## config.mk

```make
export PLATFORM = ihp-sg13g2
export DESIGN_NAME = rom_burst_reader_flat
export DESIGN_NICKNAME = d
export VERILOG_FILES = /design/src/rtl/rom_burst_reader_if.sv /design/src/rtl/rom_burst_reader.sv /design/src/flat_wrapper.sv
export SDC_FILE = /design/constraint.sdc
export NUM_CORES = 1
export LEC_CHECK = 0
export BUFFER_PORTS_ARGS = -buffer_cell sg13g2_buf_2
export CAP_MARGIN = 30
export CORE_MARGIN = 25
export CORE_UTILIZATION = 60
export DETAILED_ROUTE_END_ITERATION = 10
export HOLD_SLACK_MARGIN = 0.15
export PLACE_DENSITY = 0.85
export SLEW_MARGIN = 20
export SYNTH_ARGS = -nofsm -noshare
export SYNTH_HDL_FRONTEND = slang
export SYNTH_SLANG_ARGS = --single-unit
```

## constraint.sdc

```tcl
create_clock -name clk -period 2.2 [get_ports clk]
set_clock_uncertainty 0.2 [all_clocks]
set_input_delay 0.55 -clock clk [delete_from_list [all_inputs] [get_ports clk]]
set_output_delay 0.55 -clock clk [all_outputs]
set_load 0.005 [all_outputs]
```

## src/rtl/rom_burst_reader_if.sv

```systemverilog
// Bundles the command, ROM-side and stream-side signals of the burst reader.
// The reader drives the master modport; the ROM and consumer sit on the slave side.
interface rom_burst_reader_if #(
  parameter int ADDR_W = 4,
  parameter int DATA_W = 8
);
  logic              start;
  logic [ADDR_W-1:0] start_addr;
  logic [ADDR_W:0]   length;
  logic              busy;
  logic              done;
  logic              mem_en;
  logic [ADDR_W-1:0] mem_addr;
  logic [DATA_W-1:0] mem_data;
  logic [DATA_W-1:0] out_data;
  logic              out_valid;
  logic              out_ready;
  logic              out_last;

  modport master (
    input  start, start_addr, length, mem_data, out_ready,
    output busy, done, mem_en, mem_addr, out_data, out_valid, out_last
  );

  modport slave (
    output start, start_addr, length, mem_data, out_ready,
    input  busy, done, mem_en, mem_addr, out_data, out_valid, out_last
  );
endinterface

```

## src/rtl/rom_burst_reader.sv

```systemverilog
// Burst read initiator for a synchronous single-port ROM with one-cycle latency.
// Reads are only issued when the 2-entry output FIFO is guaranteed to have room for the result.
module rom_burst_reader #(
  parameter int ADDR_W = 4,
  parameter int DATA_W = 8
) (
  input logic clk,
  input logic rst_n,
  rom_burst_reader_if.master bus
);

  typedef enum logic [1:0] {IDLE, READ, DRAIN, DONE} state_t;

  localparam logic [ADDR_W:0]   CNT_ONE  = 1;
  localparam logic [ADDR_W-1:0] ADDR_ONE = 1;

  state_t            state, state_next;
  logic [ADDR_W-1:0] rd_addr, last_addr;
  logic [ADDR_W:0]   len_q, issue_cnt, push_cnt;
  logic              inflight;
  logic [DATA_W-1:0] fifo_data [2];
  logic [1:0]        fifo_last;
  logic              rd_ptr, wr_ptr;
  logic [1:0]        occ;
  logic [2:0]        credit;
  logic              issue, push, pop;

  assign pop    = bus.out_valid & bus.out_ready;
  assign push   = inflight;
  // Words already owned (buffered or on their way) minus the one leaving this cycle.
  assign credit = {1'b0, occ} + {2'b0, inflight} - {2'b0, pop};
  assign issue  = (state == READ) && (issue_cnt != len_q) && (credit < 3'd2);

  assign bus.mem_en    = issue;
  assign bus.mem_addr  = issue ? rd_addr : last_addr;
  assign bus.busy      = (state == READ) || (state == DRAIN);
  assign bus.done      = (state == DONE);
  assign bus.out_valid = (occ != 2'd0);
  assign bus.out_data  = fifo_data[rd_ptr];
  assign bus.out_last  = fifo_last[rd_ptr] & bus.out_valid;

  always_ff @(posedge clk or negedge rst_n) begin
    if (!rst_n) state <= IDLE;
    else        state <= state_next;
  end

  always_comb begin
    state_next = state;
    case (state)
      IDLE: begin
        if (bus.start) state_next = (bus.length == '0) ? DONE : READ;
      end
      READ: begin
        if (issue && (issue_cnt + CNT_ONE == len_q)) state_next = DRAIN;
      end
      DRAIN: begin
        if (pop && bus.out_last) state_next = DONE;
      end
      DONE: state_next = IDLE;
      default: state_next = IDLE;
    endcase
  end

  // Address/count bookkeeping plus the FIFO that absorbs the ROM latency.
  always_ff @(posedge clk or negedge rst_n) begin
    if (!rst_n) begin
      rd_addr   <= '0;
      last_addr <= '0;
      len_q     <= '0;
      issue_cnt <= '0;
      push_cnt  <= '0;
      inflight  <= 1'b0;
      for (int i = 0; i < 2; i++) fifo_data[i] <= '0;
      fifo_last <= '0;
      rd_ptr    <= 1'b0;
      wr_ptr    <= 1'b0;
      occ       <= 2'd0;
    end else begin
      inflight <= issue;
      if (state == IDLE && bus.start && bus.length != '0) begin
        rd_addr   <= bus.start_addr;
        len_q     <= bus.length;
        issue_cnt <= '0;
        push_cnt  <= '0;
      end
      if (issue) begin
        last_addr <= rd_addr;
        rd_addr   <= rd_addr + ADDR_ONE;
        issue_cnt <= issue_cnt + CNT_ONE;
      end
      if (push) begin
        fifo_data[wr_ptr] <= bus.mem_data;
        fifo_last[wr_ptr] <= (push_cnt == len_q - CNT_ONE);
        wr_ptr            <= ~wr_ptr;
        push_cnt          <= push_cnt + CNT_ONE;
      end
      if (pop) rd_ptr <= ~rd_ptr;
      case ({push, pop})
        2'b10:   occ <= occ + 2'd1;
        2'b01:   occ <= occ - 2'd1;
        default: occ <= occ;
      endcase
    end
  end

endmodule

```

## src/flat_wrapper.sv

```systemverilog
// flat-port wrapper written by rule: the top's interface ports become plain ports
module rom_burst_reader_flat 
#(
  parameter int ADDR_W = 4,
  parameter int DATA_W = 8
)
  (clk, rst_n, bus_start, bus_start_addr, bus_length, bus_mem_data, bus_out_ready, bus_busy, bus_done, bus_mem_en, bus_mem_addr, bus_out_data, bus_out_valid, bus_out_last);
  rom_burst_reader_if #(.ADDR_W(ADDR_W), .DATA_W(DATA_W)) bus_i ();
  input logic clk;
  input logic rst_n;
  input wire logic [$bits(bus_i.start)-1:0] bus_start;
  input wire logic [$bits(bus_i.start_addr)-1:0] bus_start_addr;
  input wire logic [$bits(bus_i.length)-1:0] bus_length;
  input wire logic [$bits(bus_i.mem_data)-1:0] bus_mem_data;
  input wire logic [$bits(bus_i.out_ready)-1:0] bus_out_ready;
  output wire logic [$bits(bus_i.busy)-1:0] bus_busy;
  output wire logic [$bits(bus_i.done)-1:0] bus_done;
  output wire logic [$bits(bus_i.mem_en)-1:0] bus_mem_en;
  output wire logic [$bits(bus_i.mem_addr)-1:0] bus_mem_addr;
  output wire logic [$bits(bus_i.out_data)-1:0] bus_out_data;
  output wire logic [$bits(bus_i.out_valid)-1:0] bus_out_valid;
  output wire logic [$bits(bus_i.out_last)-1:0] bus_out_last;
  assign bus_i.start = bus_start;
  assign bus_i.start_addr = bus_start_addr;
  assign bus_i.length = bus_length;
  assign bus_i.mem_data = bus_mem_data;
  assign bus_i.out_ready = bus_out_ready;
  assign bus_busy = bus_i.busy;
  assign bus_done = bus_i.done;
  assign bus_mem_en = bus_i.mem_en;
  assign bus_mem_addr = bus_i.mem_addr;
  assign bus_out_data = bus_i.out_data;
  assign bus_out_valid = bus_i.out_valid;
  assign bus_out_last = bus_i.out_last;
  rom_burst_reader #(.ADDR_W(ADDR_W), .DATA_W(DATA_W)) u_core (.clk(clk), .rst_n(rst_n), .bus(bus_i));
endmodule
```

# Yosys cells after proc, flatten, opt, wreduce, memory -nomap -nowiden
# Cells that the tools add are included.
# classes
eq_ne,11
mux,23
reduce_logical,17
addsub,8
n_lt_le_gt_ge,7
bitwise_logic,6
# op_table
operator,count
$mux W8,4
$bwmux W16,1
$mux W5,3
$mux W4,3
$add A5 B1 Y5 const B,2
$eq A5 B5 Y1,2
$demux W8 S1,1
$logic_and A1 B1 Y1,8
$mux W2,4
$pmux W2 S4,1
$reduce_bool A2 Y1,4
$eq A2 B2 Y1 const B,3
$ne A2 B2 Y1 const B,3
$logic_not A5 Y1,1
$ne A5 B5 Y1,1
$reduce_bool A5 Y1,1
$sub A5 B1 Y5 const B,1
$add A4 B1 Y4 const B,1
$eq A2 B1 Y1 const B,2
$ge A2 B2 Y1 const B,2
$lt A1 B2 Y1 const B,2
$not A1 Y2,2
$pmux W2 S2,1
$add A2 B1 Y3,1
14 further kinds,18
# totals
ff_bits,48

# Depth between registers and ports, before layout
# Gate-level depths: netlist (run 1).
# logic_depth
depth_word,8
depth_mapped,8

# Least setup slack after synthesis (run 1)
# OpenSTA, ideal clock, no wires.
# synth_timing
path_kind,input -> output
start,input port bus_out_ready
end,output port bus_mem_addr[0]
arrival_ns,1.238
slack_ns,0.212
n_path_buf,2
cell_stages,6
path_cell_list,nand2b_1 -> a21o_1 -> a221oi_1 -> buf_4 -> buf_8 -> mux2_1
# synth_via
elab_chain_cells,5
# synth_lines
item,line_no,source
start: declaration,flat_wrapper.sv:15,input wire logic [$bits(bus_i.out_ready)-1:0] bus_out_ready;
$and A1 B1 Y1,rom_burst_reader.sv:28,assign pop = bus.out_valid & bus.out_ready;
$sub A3 B1 Y3,rom_burst_reader.sv:31,"assign credit = {1'b0, occ} + {2'b0, inflight} - {2'b0, pop};"
$lt A3 B2 Y1,rom_burst_reader.sv:32,assign issue = (state == READ) && (issue_cnt != len_q) && (credit < 3'd2);
$logic_and A1 B1 Y1,rom_burst_reader.sv:32,
named net bus_mem_en,flat_wrapper.sv:18,output wire logic [$bits(bus_i.mem_en)-1:0] bus_mem_en;
$mux W4,rom_burst_reader.sv:35,assign bus.mem_addr = issue ? rd_addr : last_addr;
end: declaration,flat_wrapper.sv:19,output wire logic [$bits(bus_i.mem_addr)-1:0] bus_mem_addr;
# The timed path passes the listed nets, and every way through them passes these cells.

# Final worst setup path (run 1)
# layout_timing
start,input port bus_out_ready
end,output port bus_mem_addr[0]
# layout_via
elab_chain_cells,5
# layout_lines
item,line_no
$and A1 B1 Y1,rom_burst_reader.sv:28
$sub A3 B1 Y3,rom_burst_reader.sv:31
$lt A3 B2 Y1,rom_burst_reader.sv:32
$logic_and A1 B1 Y1,rom_burst_reader.sv:32
$mux W4,rom_burst_reader.sv:35
# Every way passes these cells.

==> impl_metrics.ini, run 1 <==
[yosys]
ys_ff_latch = 48
seq_area_frac_synth = 0.533
synth_cell_type_count = 27
synth_nets = 245
netlist_area_um2 = 4410
syn-instance-count = 224
synth.avg_cell_area_um2 = 19.7
ys_warn_count = 1

[global_routing]
grt_busiest_layer = Metal2
grt_pass1_vias = 1913
antenna_found_initial = 0
grt_pass1_wl_um = 12800
grt_max_degree = 9
overflow = 0
grt_use_metal4 = 0
grtUsagemetal3 = 0.0888
gr-usage-metal2 = 0.174
grt_use_total = 0.0632

[clocking]
cts-root-buf = buf_4
cts_htree_levels = 3
clk_pin_slew_ps = 50
cts_sinks = 48
cts_inserted_buffers = 9
max-clock-path-buffers = 2
cts_tree = done
insertion_delay_ps = 230

[sta]
setup_viol = 0
hold_violations = 0
worstMarginPinSlew_ps = 438
relSlewSlack = 0.825
slew_violations = 0
final.min_clock_period_ps = 2150
period_share = 0.976
drv_fanout = 0
fmax_mhz = 466
rsz0062_at_grt = yes

[worst_setup_path]
start_kind = input pin
worstPathMaxFanout = 7
rr_startpoint = u_core.len_q[4]$_DFFE_PN0P_
rr_endpoint = u_core.rd_addr[1]$_DFFE_PN0P_
crit_end = bus_mem_addr[0]
r2r_cells = 9
critPathLaunch = bus_out_ready
crit_required_ps = 1450
cp.arrival_ps = 1400
end_kind = output port
rrSetupSlack_ps = 260
criticalPathCategory = in -> out

[die]
die_area_um2 = 18400
io_pins = 38
coreArea_um2 = 7070
rows = 22
die_h_um = 136
tapCellCount = 0
start_util = 0.625
fp.dieW_um = 136

[cells_and_area]
synthToLayoutAreaGrowth_pct = 23.0
num_antenna_cells = 0
fillers = 285
final_cells = 312
multi_input_area_um2 = 1910
ff_latch_area_um2 = 2360
drive_above_1_share = 0.170
num-nets-final = 335

[place]
dp_cells = 270
place.gp.congestion = 0.540
port_buffers = 37
post-dp-hpwl_um = 5740

[pwr]
ir_worst_vdd_mv = 8.23
leakagePower_nw = 144
power_mw = 4.07
cellPowerDensity_nw_per_um2 = 749

[routing]
firstDrtPassIters = 4
drc = 0
via_per_inst = 6.17
ant_nets = 0
drt_wl_total_um = 8200
wl_per_cell_um = 26.3
dr.first_iter.drc_count = 124
vias = 1924

[job]
cap_violations = 0

[min_path]
hold_class = reg -> reg

[run_status]
outcome = completed
## kinds of logic after synthesis
| group | after synthesis | share of synthesized area |
|---|---|---|
| muxes | 40 | 0.164 |
| xor gates and xnor gates | 19 | 0.0625 |
| buffers and inverters | 20 | 0.0366 |
| DFF | 48 | 0.533 |
| and+or+nand+nor | 66 | 0.133 |
| AOI/OAI and AO/OA | 31 | 0.0711 |
## critical path, stage by stage
cell	delay, ps
buf_16	50
nand2b_1	50
a21o_1	130
a221oi_1	150
buf_2	170
mux2_1	200
buf_2	90
## cells in the mapped netlist
| master | count | area (um^2) |
|---|---|---|
| dfrbpq_1 | 48 | 2350 |
| nor4_1 | 3 | 32.7 |
| or3_1 | 1 | 12.7 |
| nor3_1 | 4 | 36.3 |
| and2_1 | 5 | 45.4 |
| or2_1 | 5 | 45.4 |
| nand2b_1 | 5 | 45.4 |
| xor2_1 | 8 | 116 |
| buf_1 | 4 | 29.0 |
| nor2b_1 | 6 | 54.4 |
| buf_8 | 2 | 47.2 |
| nand2_1 | 11 | 79.8 |
| a21oi_1 | 6 | 54.4 |
| nand4_1 | 3 | 32.7 |
| o21ai_1 | 16 | 145 |
| or4_1 | 1 | 14.5 |
| a221oi_1 | 3 | 43.5 |
| a22oi_1 | 3 | 32.5 |
| and3_1 | 1 | 12.7 |
| buf_4 | 1 | 14.5 |
| mux2_1 | 40 | 726 |
| xnor2_1 | 11 | 160 |
| nor2_1 | 11 | 79.8 |
| inv_1 | 13 | 70.8 |
| nand3b_1 | 1 | 12.7 |
| nand3_1 | 9 | 81.6 |
| a21o_1 | 3 | 38.1 |
## placed cells by master, fill, tap and decap left out, types with 4 or more instances in the layout
master / Yosys / final
xnor2_1: 11 / 11
xor2_1: 8 / 8
nor2_1: 11 / 11
inv_1: 13 / 13
or2_1: 5 / 5
nand2b_1: 5 / 5
nand2_1: 11 / 11
nand3_1: 9 / 9
dfrbpq_2: 0 / 5
dfrbpq_1: 48 / 43
buf_4: 1 / 9
a21oi_1: 6 / 6
nor2b_1: 6 / 6
nor3_1: 4 / 4
dlygate4sd3_1: 0 / 25
buf_2: 0 / 37
and2_1: 5 / 5
o21ai_1: 16 / 16
mux2_1: 40 / 40
buf_1: 4 / 23
## state kept, by name, indices dropped and copies added (netlist names)
signal,flops
u_core.fifo_data,16
u_core.issue_cnt,5
u_core.push_cnt,5
u_core.occ,2
u_core.rd_addr,4
u_core.wr_ptr,1
u_core.fifo_last,2
u_core.len_q,5
u_core.rd_ptr,1
u_core.last_addr,4
u_core.inflight,1
u_core.state,2
## power by group
| part | switching [mW] | total (mW) | internal [mW] |
|---|---|---|---|
| Sequential | 0.227 | 2.01 | 1.78 |
| Clock | 0.180 | 0.330 | 0.150 |
| Combinational | 0.689 | 1.72 | 1.04 |
| Total | 1.10 | 4.07 | 2.97 |
## cell type report
cell class | instances | share of cell area
Sequential cell | 48 | 0.435
Multi-Input combinational cell | 156 | 0.352
Timing Repair Buffer | 86 | 0.176
Clock buffer | 9 | 0.0241
Inverter | 13 | 0.0130
## metal layers
metal | routed length [um] | up-vias | share of wire
Metal2 | 4770 | 890 | 0.58
Metal4 | 129 | 0 | 0.016
Metal1 | - | 1000 | -
Metal3 | 3300 | 34 | 0.40
Metal5 | 0 | - | 0
## worst min-delay path by stage
stage / from / to / slack [ps] / cells past startpoint
after floorplan: u_core.wr_ptr$_DFFE_PN0P_ / u_core.wr_ptr$_DFFE_PN0P_ / 60 / 1
after global placement: u_core.wr_ptr$_DFFE_PN0P_ / u_core.wr_ptr$_DFFE_PN0P_ / 70 / 1
after detailed placement: u_core.wr_ptr$_DFFE_PN0P_ / u_core.wr_ptr$_DFFE_PN0P_ / 80 / 1
after CTS: u_core.rd_addr[0]$_DFFE_PN0P_ / u_core.last_addr[0]$_DFF_PN0_ / 150 / 1
after global routing: u_core.fifo_data[2]$_DFFE_PN0P_ / u_core.fifo_data[2]$_DFFE_PN0P_ / 170 / 1
final: u_core.fifo_data[2]$_DFFE_PN0P_ / u_core.fifo_data[2]$_DFFE_PN0P_ / 150 / 1
## through the flow
| stage | hold WS, ps | TNS [ps] | worst slack, ps | util | instance area (um^2) |
|---|---|---|---|---|---|
| CTS | 152 | 0 | 48.6 | 0.752 | 5320 |
| global route | 169 | -182 | -65.2 | 0.769 | 5430 |
| finish | 153 | 0 | 53.3 | 0.769 | 5430 |
| global placement | 68.7 | 0 | 92.3 | 0.676 | 4780 |
| floorplan | 58.7 | 0 | 212 | - | 4410 |
| detailed placement | 78.0 | 0 | 67.8 | 0.676 | 4780 |
## timing repair
action,4_1_cts,5_1_grt
endpoints found under the hold margin,24,0
hold buffers,25,0
endpoints found under the setup margin,0,4
resized for setup,0,9
setup buffers,0,8
Power figures use the tool's default switching activity.
==> run 2, diff against run 1 <==
Settings changed: PLACE_DENSITY 0.85 to 0.87.
==> run 2 against run 1 <==
Against the previous run:
- hold slack lost 6.8 ps
- core utilization shrank 0.98 points
- highest routed layer unchanged
- largest cell class unchanged
- critical path depth is the same
- design area shrank 1.3%
- critical endpoint unchanged
- sequential power is essentially flat
==> impl_metrics.ini, run 2 (same netlist as run 1, synthesis figures left out) <==
[global_routing]
grt_use_total = 0.0640
antenna_found_initial = 0
grt_pass1_vias = 1954
grt_max_degree = 9
grt_pass1_wl_um = 13000
overflow = 0

[worst_setup_path]
crit_required_ps = 1450
r2r_cells = 10
criticalPathCategory = in -> out
cp.arrival_ps = 1370
rr_startpoint = u_core.issue_cnt[1]$_DFFE_PN0P_
critPathLaunch = bus_out_ready
start_kind = input pin
worstPathMaxFanout = 6
end_kind = output port

[pwr]
ir_worst_vdd_mv = 4.32
power_mw = 4.04
leakagePower_nw = 147
cellPowerDensity_nw_per_um2 = 753

[die]
coreArea_um2 = 7070
tapCellCount = 0
fp.dieW_um = 136
die_h_um = 136
die_area_um2 = 18400
io_pins = 38
rows = 22
start_util = 0.625

[sta]
relSlewSlack = 0.865
hold_violations = 0
setup_viol = 0
slew_violations = 0
drv_fanout = 0
setup_slack_ps = 75.2
fmax_mhz = 471
setup_tns_ps = 0
final.min_clock_period_ps = 2120
worstMarginPinSlew_ps = 337
period_share = 0.966

[routing]
drt-metal2-wl_um = 4800
firstDrtPassIters = 4
drc = 0
drt_wl_total_um = 8290
dr.first_iter.drc_count = 173
wl_metal3_um = 3360
vias = 1906
metal4_length_um = 139
wl_per_cell_um = 27.0
via_per_inst = 6.21
ant_nets = 0

[min_path]
hold_class = reg -> reg
whs_path_depth = 1
holdCritStartpoint = u_core.fifo_data[1]$_DFFE_PN0P_

[cells_and_area]
num-nets-final = 330
synthToLayoutAreaGrowth_pct = 21.5
largest_register_ffs = 16
layout_commonest_cell = dfrbpq_1
final_cell_mix = 46 x dfrbpq_1, 40 x mux2_1, 38 x buf_2
num_antenna_cells = 0
largest_register = u_core.fifo_data
final_cells = 307
drive_above_1_share = 0.163

[clocking]
cts_htree_levels = 3
cts-root-buf = buf_4
cts_tree = done
cts_inserted_buffers = 9
clk_pin_slew_ps = 40
cts_sinks = 48
insertion_delay_ps = 230
max-clock-path-buffers = 2

[place]
dp_slack_ps = 28.3
port_buffers = 37
post-dp-hpwl_um = 5770
place.gp.congestion = 0.526
dp_cells = 270

[job]
cap_violations = 0

[run_status]
outcome = completed
## run 2: changes by cell type in the layout (fill, tap and decap cells not counted)
cell,delta
buf_1,-6
buf_16,-1
buf_2,+1
dfrbpq_1,+3
dfrbpq_2,-3
dlygate4sd3_1,+1
## run 2: layout make-up
| type | count | area [um^2] |
|---|---|---|
| clock buffers | 9 | 131 |
| multi-input cells | 156 | 1910 |
| flip-flops and latches | 48 | 2360 |
| fillers | 292 | 1700 |
| repair buffers | 81 | 893 |
| inverters | 13 | 70.8 |
## run 2: worst paths after layout
path | to | slack [ps]
worst max-delay path | bus_mem_addr[0] | 80
worst min-delay path | u_core.fifo_data[1]$_DFFE_PN0P_ | 150
worst max register to register | u_core.rd_addr[1]$_DFFE_PN0P_ | 220
worst min register to register | u_core.fifo_data[1]$_DFFE_PN0P_ | 150
max in group asynchronous | u_core.fifo_data[3]$_DFFE_PN0P_ | 880
min in group asynchronous | u_core.len_q[2]$_DFFE_PN0P_ | 370
## run 2: layer usage
layer	vias to the layer above	part of all wire	track usage
Metal1	983	-	-
Metal5	-	0	0
Metal4	0	0.017	0
Metal2	888	0.58	0.176
Metal3	35	0.40	0.0906
## run 2: metrics by stage
stage / utilization / hold WS (ps) / instance area [um^2]
after floorplan: - / 58.7 / 4410
after global placement: 0.676 / 68.2 / 4780
after detailed placement: 0.676 / 74.7 / 4780
after CTS: 0.755 / 150 / 5330
after global routing: 0.759 / 163 / 5360
final: 0.759 / 146 / 5360
## run 2: where the power goes
part           internal, mW  switching (mW)
clock                 0.150           0.177
combinational          1.03           0.668
sequential             1.78           0.232
total                  2.96            1.08
## run 2: repair_timing
| item | in CTS | in global routing |
|---|---|---|
| gates resized for setup | 0 | 3 |
| hold buffers | 26 | 0 |
| setup buffers | 0 | 2 |
| setup endpoints to repair | 0 | 4 |
| hold endpoints to repair | 24 | 0 |
## run 2: worst max-delay path: stages
cell      delay (ps)
buf_2             80
nand2b_1          70
a21o_1           130
a221oi_1         120
buf_2            150
mux2_1           190
buf_2             80
==> run 3, diff against run 2 <==
Settings changed: BUFFER_PORTS_ARGS -buffer_cell sg13g2_buf_2 to not set, CORE_UTILIZATION 60 to 62, DONT_BUFFER_PORTS set to 1, PLACE_DENSITY 0.87 to 0.84.
==> run 3 against run 2 <==
Against the previous run:
- hold slack lost 5.0 ps
- register-to-register slack gained 180 ps
- fmax grew 2.6%
- final cell count shrank 16%
- wire length shrank 8.5%
- die area shrank 2.0%
- core utilization shrank 2.2 points
- count of clock-buffer cells in the layout is the same
- via count shrank 12%
- first-iteration DRC count shrank 24%
- critical endpoint unchanged
- largest cell class unchanged
- highest routed layer unchanged
==> impl_metrics.ini, run 3 (same netlist as run 1, synthesis figures left out) <==
[worst_setup_path]
criticalPathCategory = reg -> out
worstPathMaxFanout = 8
start_kind = register
cp.arrival_ps = 1320
crit_required_ps = 1450
end_kind = output port

[clocking]
cts_tree = done
cts-root-buf = buf_4
cts_inserted_buffers = 9
insertion_delay_ps = 230
cts_resized = 0
clk_pin_slew_ps = 40
cts_htree_levels = 3
max-clock-path-buffers = 2
cts_sinks = 48

[cells_and_area]
num_antenna_cells = 0
largest_register = u_core.fifo_data
drive_above_1_share = 0.0467
fillers = 278
largest_register_ffs = 16
final_cells = 257
final_cell_mix = 48 x dfrbpq_1, 40 x mux2_1, 22 x dlygate4sd3_1
layout_commonest_cell = dfrbpq_1
num-nets-final = 280
synthToLayoutAreaGrowth_pct = 10.6
multi_input_area_um2 = 1900
ff_latch_area_um2 = 2350

[sta]
drv_fanout = 0
period_share = 0.942
fmax_mhz = 483
setup_viol = 0
setup_tns_ps = 0
worstMarginPinSlew_ps = 336
final.min_clock_period_ps = 2070
rsz0062_at_grt = no
relSlewSlack = 0.866
slew_violations = 0
hold_violations = 0

[routing]
wl_per_cell_um = 29.5
dr.first_iter.drc_count = 132
drc = 0
via_per_inst = 6.54
drt_wl_total_um = 7590
firstDrtPassIters = 4
ant_nets = 0
vias = 1681

[place]
post-dp-hpwl_um = 5180
dp_cells = 226
place.gp.congestion = 0.496
port_buffers = 0

[global_routing]
grt_use_total = 0.0608
grt_max_degree = 49
grt_pass1_vias = 1718
grt_pass1_wl_um = 12000
antenna_found_initial = 0
overflow = 0

[die]
rows = 21
tapCellCount = 0
fp.dieW_um = 134
start_util = 0.666
coreArea_um2 = 6630
io_pins = 38
die_area_um2 = 18100
die_h_um = 134

[run_status]
outcome = completed

[min_path]
hold_class = reg -> reg

[job]
cap_violations = 0
-- run 3: cell count changes in the layout (fill, tap and decap cells not counted), moves of 2 or more --
cell	delta
buf_1	-11
buf_2	-35
dfrbpq_1	+2
dfrbpq_2	-2
dlygate4sd3_1	-4
-- run 3: layout make-up --
class | instances | area share
clock buffers | 9 | 0.0267
inverters | 13 | 0.0145
multi-input cells | 156 | 0.389
flip-flops and latches | 48 | 0.481
repair buffers | 31 | 0.0880
-- run 3: layer usage --
metal   global-route usage  vias to the layer above  part of all wire  routed length, um
Metal3              0.0872                       41              0.42               3190
Metal2               0.165                      753              0.56               4230
Metal4            0.000515                        0             0.022                166
Metal1                   -                      887                 -                  -
Metal5                   0                        -                 0                  0
-- run 3: path summary, 6_finish.rpt --
kind / end / cells past startpoint / startpoint / slack (ps)
worst max-delay path: bus_mem_addr[0] / 5 / u_core.len_q[1]$_DFFE_PN0P_ / 130
max in group asynchronous: u_core.wr_ptr$_DFFE_PN0P_ / 0 / rst_n / 1550
worst max register to register: u_core.rd_addr[1]$_DFFE_PN0P_ / 8 / u_core.len_q[1]$_DFFE_PN0P_ / 400
worst min-delay path: u_core.last_addr[2]$_DFF_PN0_ / 1 / u_core.last_addr[2]$_DFF_PN0_ / 140
worst min register to register: u_core.last_addr[2]$_DFF_PN0_ / 1 / u_core.last_addr[2]$_DFF_PN0_ / 140
min in group asynchronous: u_core.state[1]$_DFFE_PN0P_ / 0 / rst_n / 220
-- run 3: per-stage QoR --
stage                     hold WS (ps)  area (um^2)  setup WS, ps  utilization
final                              141         4880           128        0.737
after global routing               163         4880          7.11        0.737
after CTS                          152         4880           106        0.737
after detailed placement          76.1         4390           214        0.663
after global placement            68.9         4390           220        0.663
after floorplan                   58.7         4410           212            -
-- run 3: timing repair --
action	in CTS	in global routing
setup buffers	0	0
endpoints found under the hold margin	21	0
hold buffers	22	0
-- run 3: critical path: stages, from the launching register on --
cell      delay (ps)
dfrbpq_1         270
xor2_1           200
nor4_1            90
a221oi_1         150
buf_2            180
mux2_1           200
Power of run 3 is left out: the tool's default activity adds up to more than one toggle a clock period on the data nets, which glitch-free logic cannot reach.
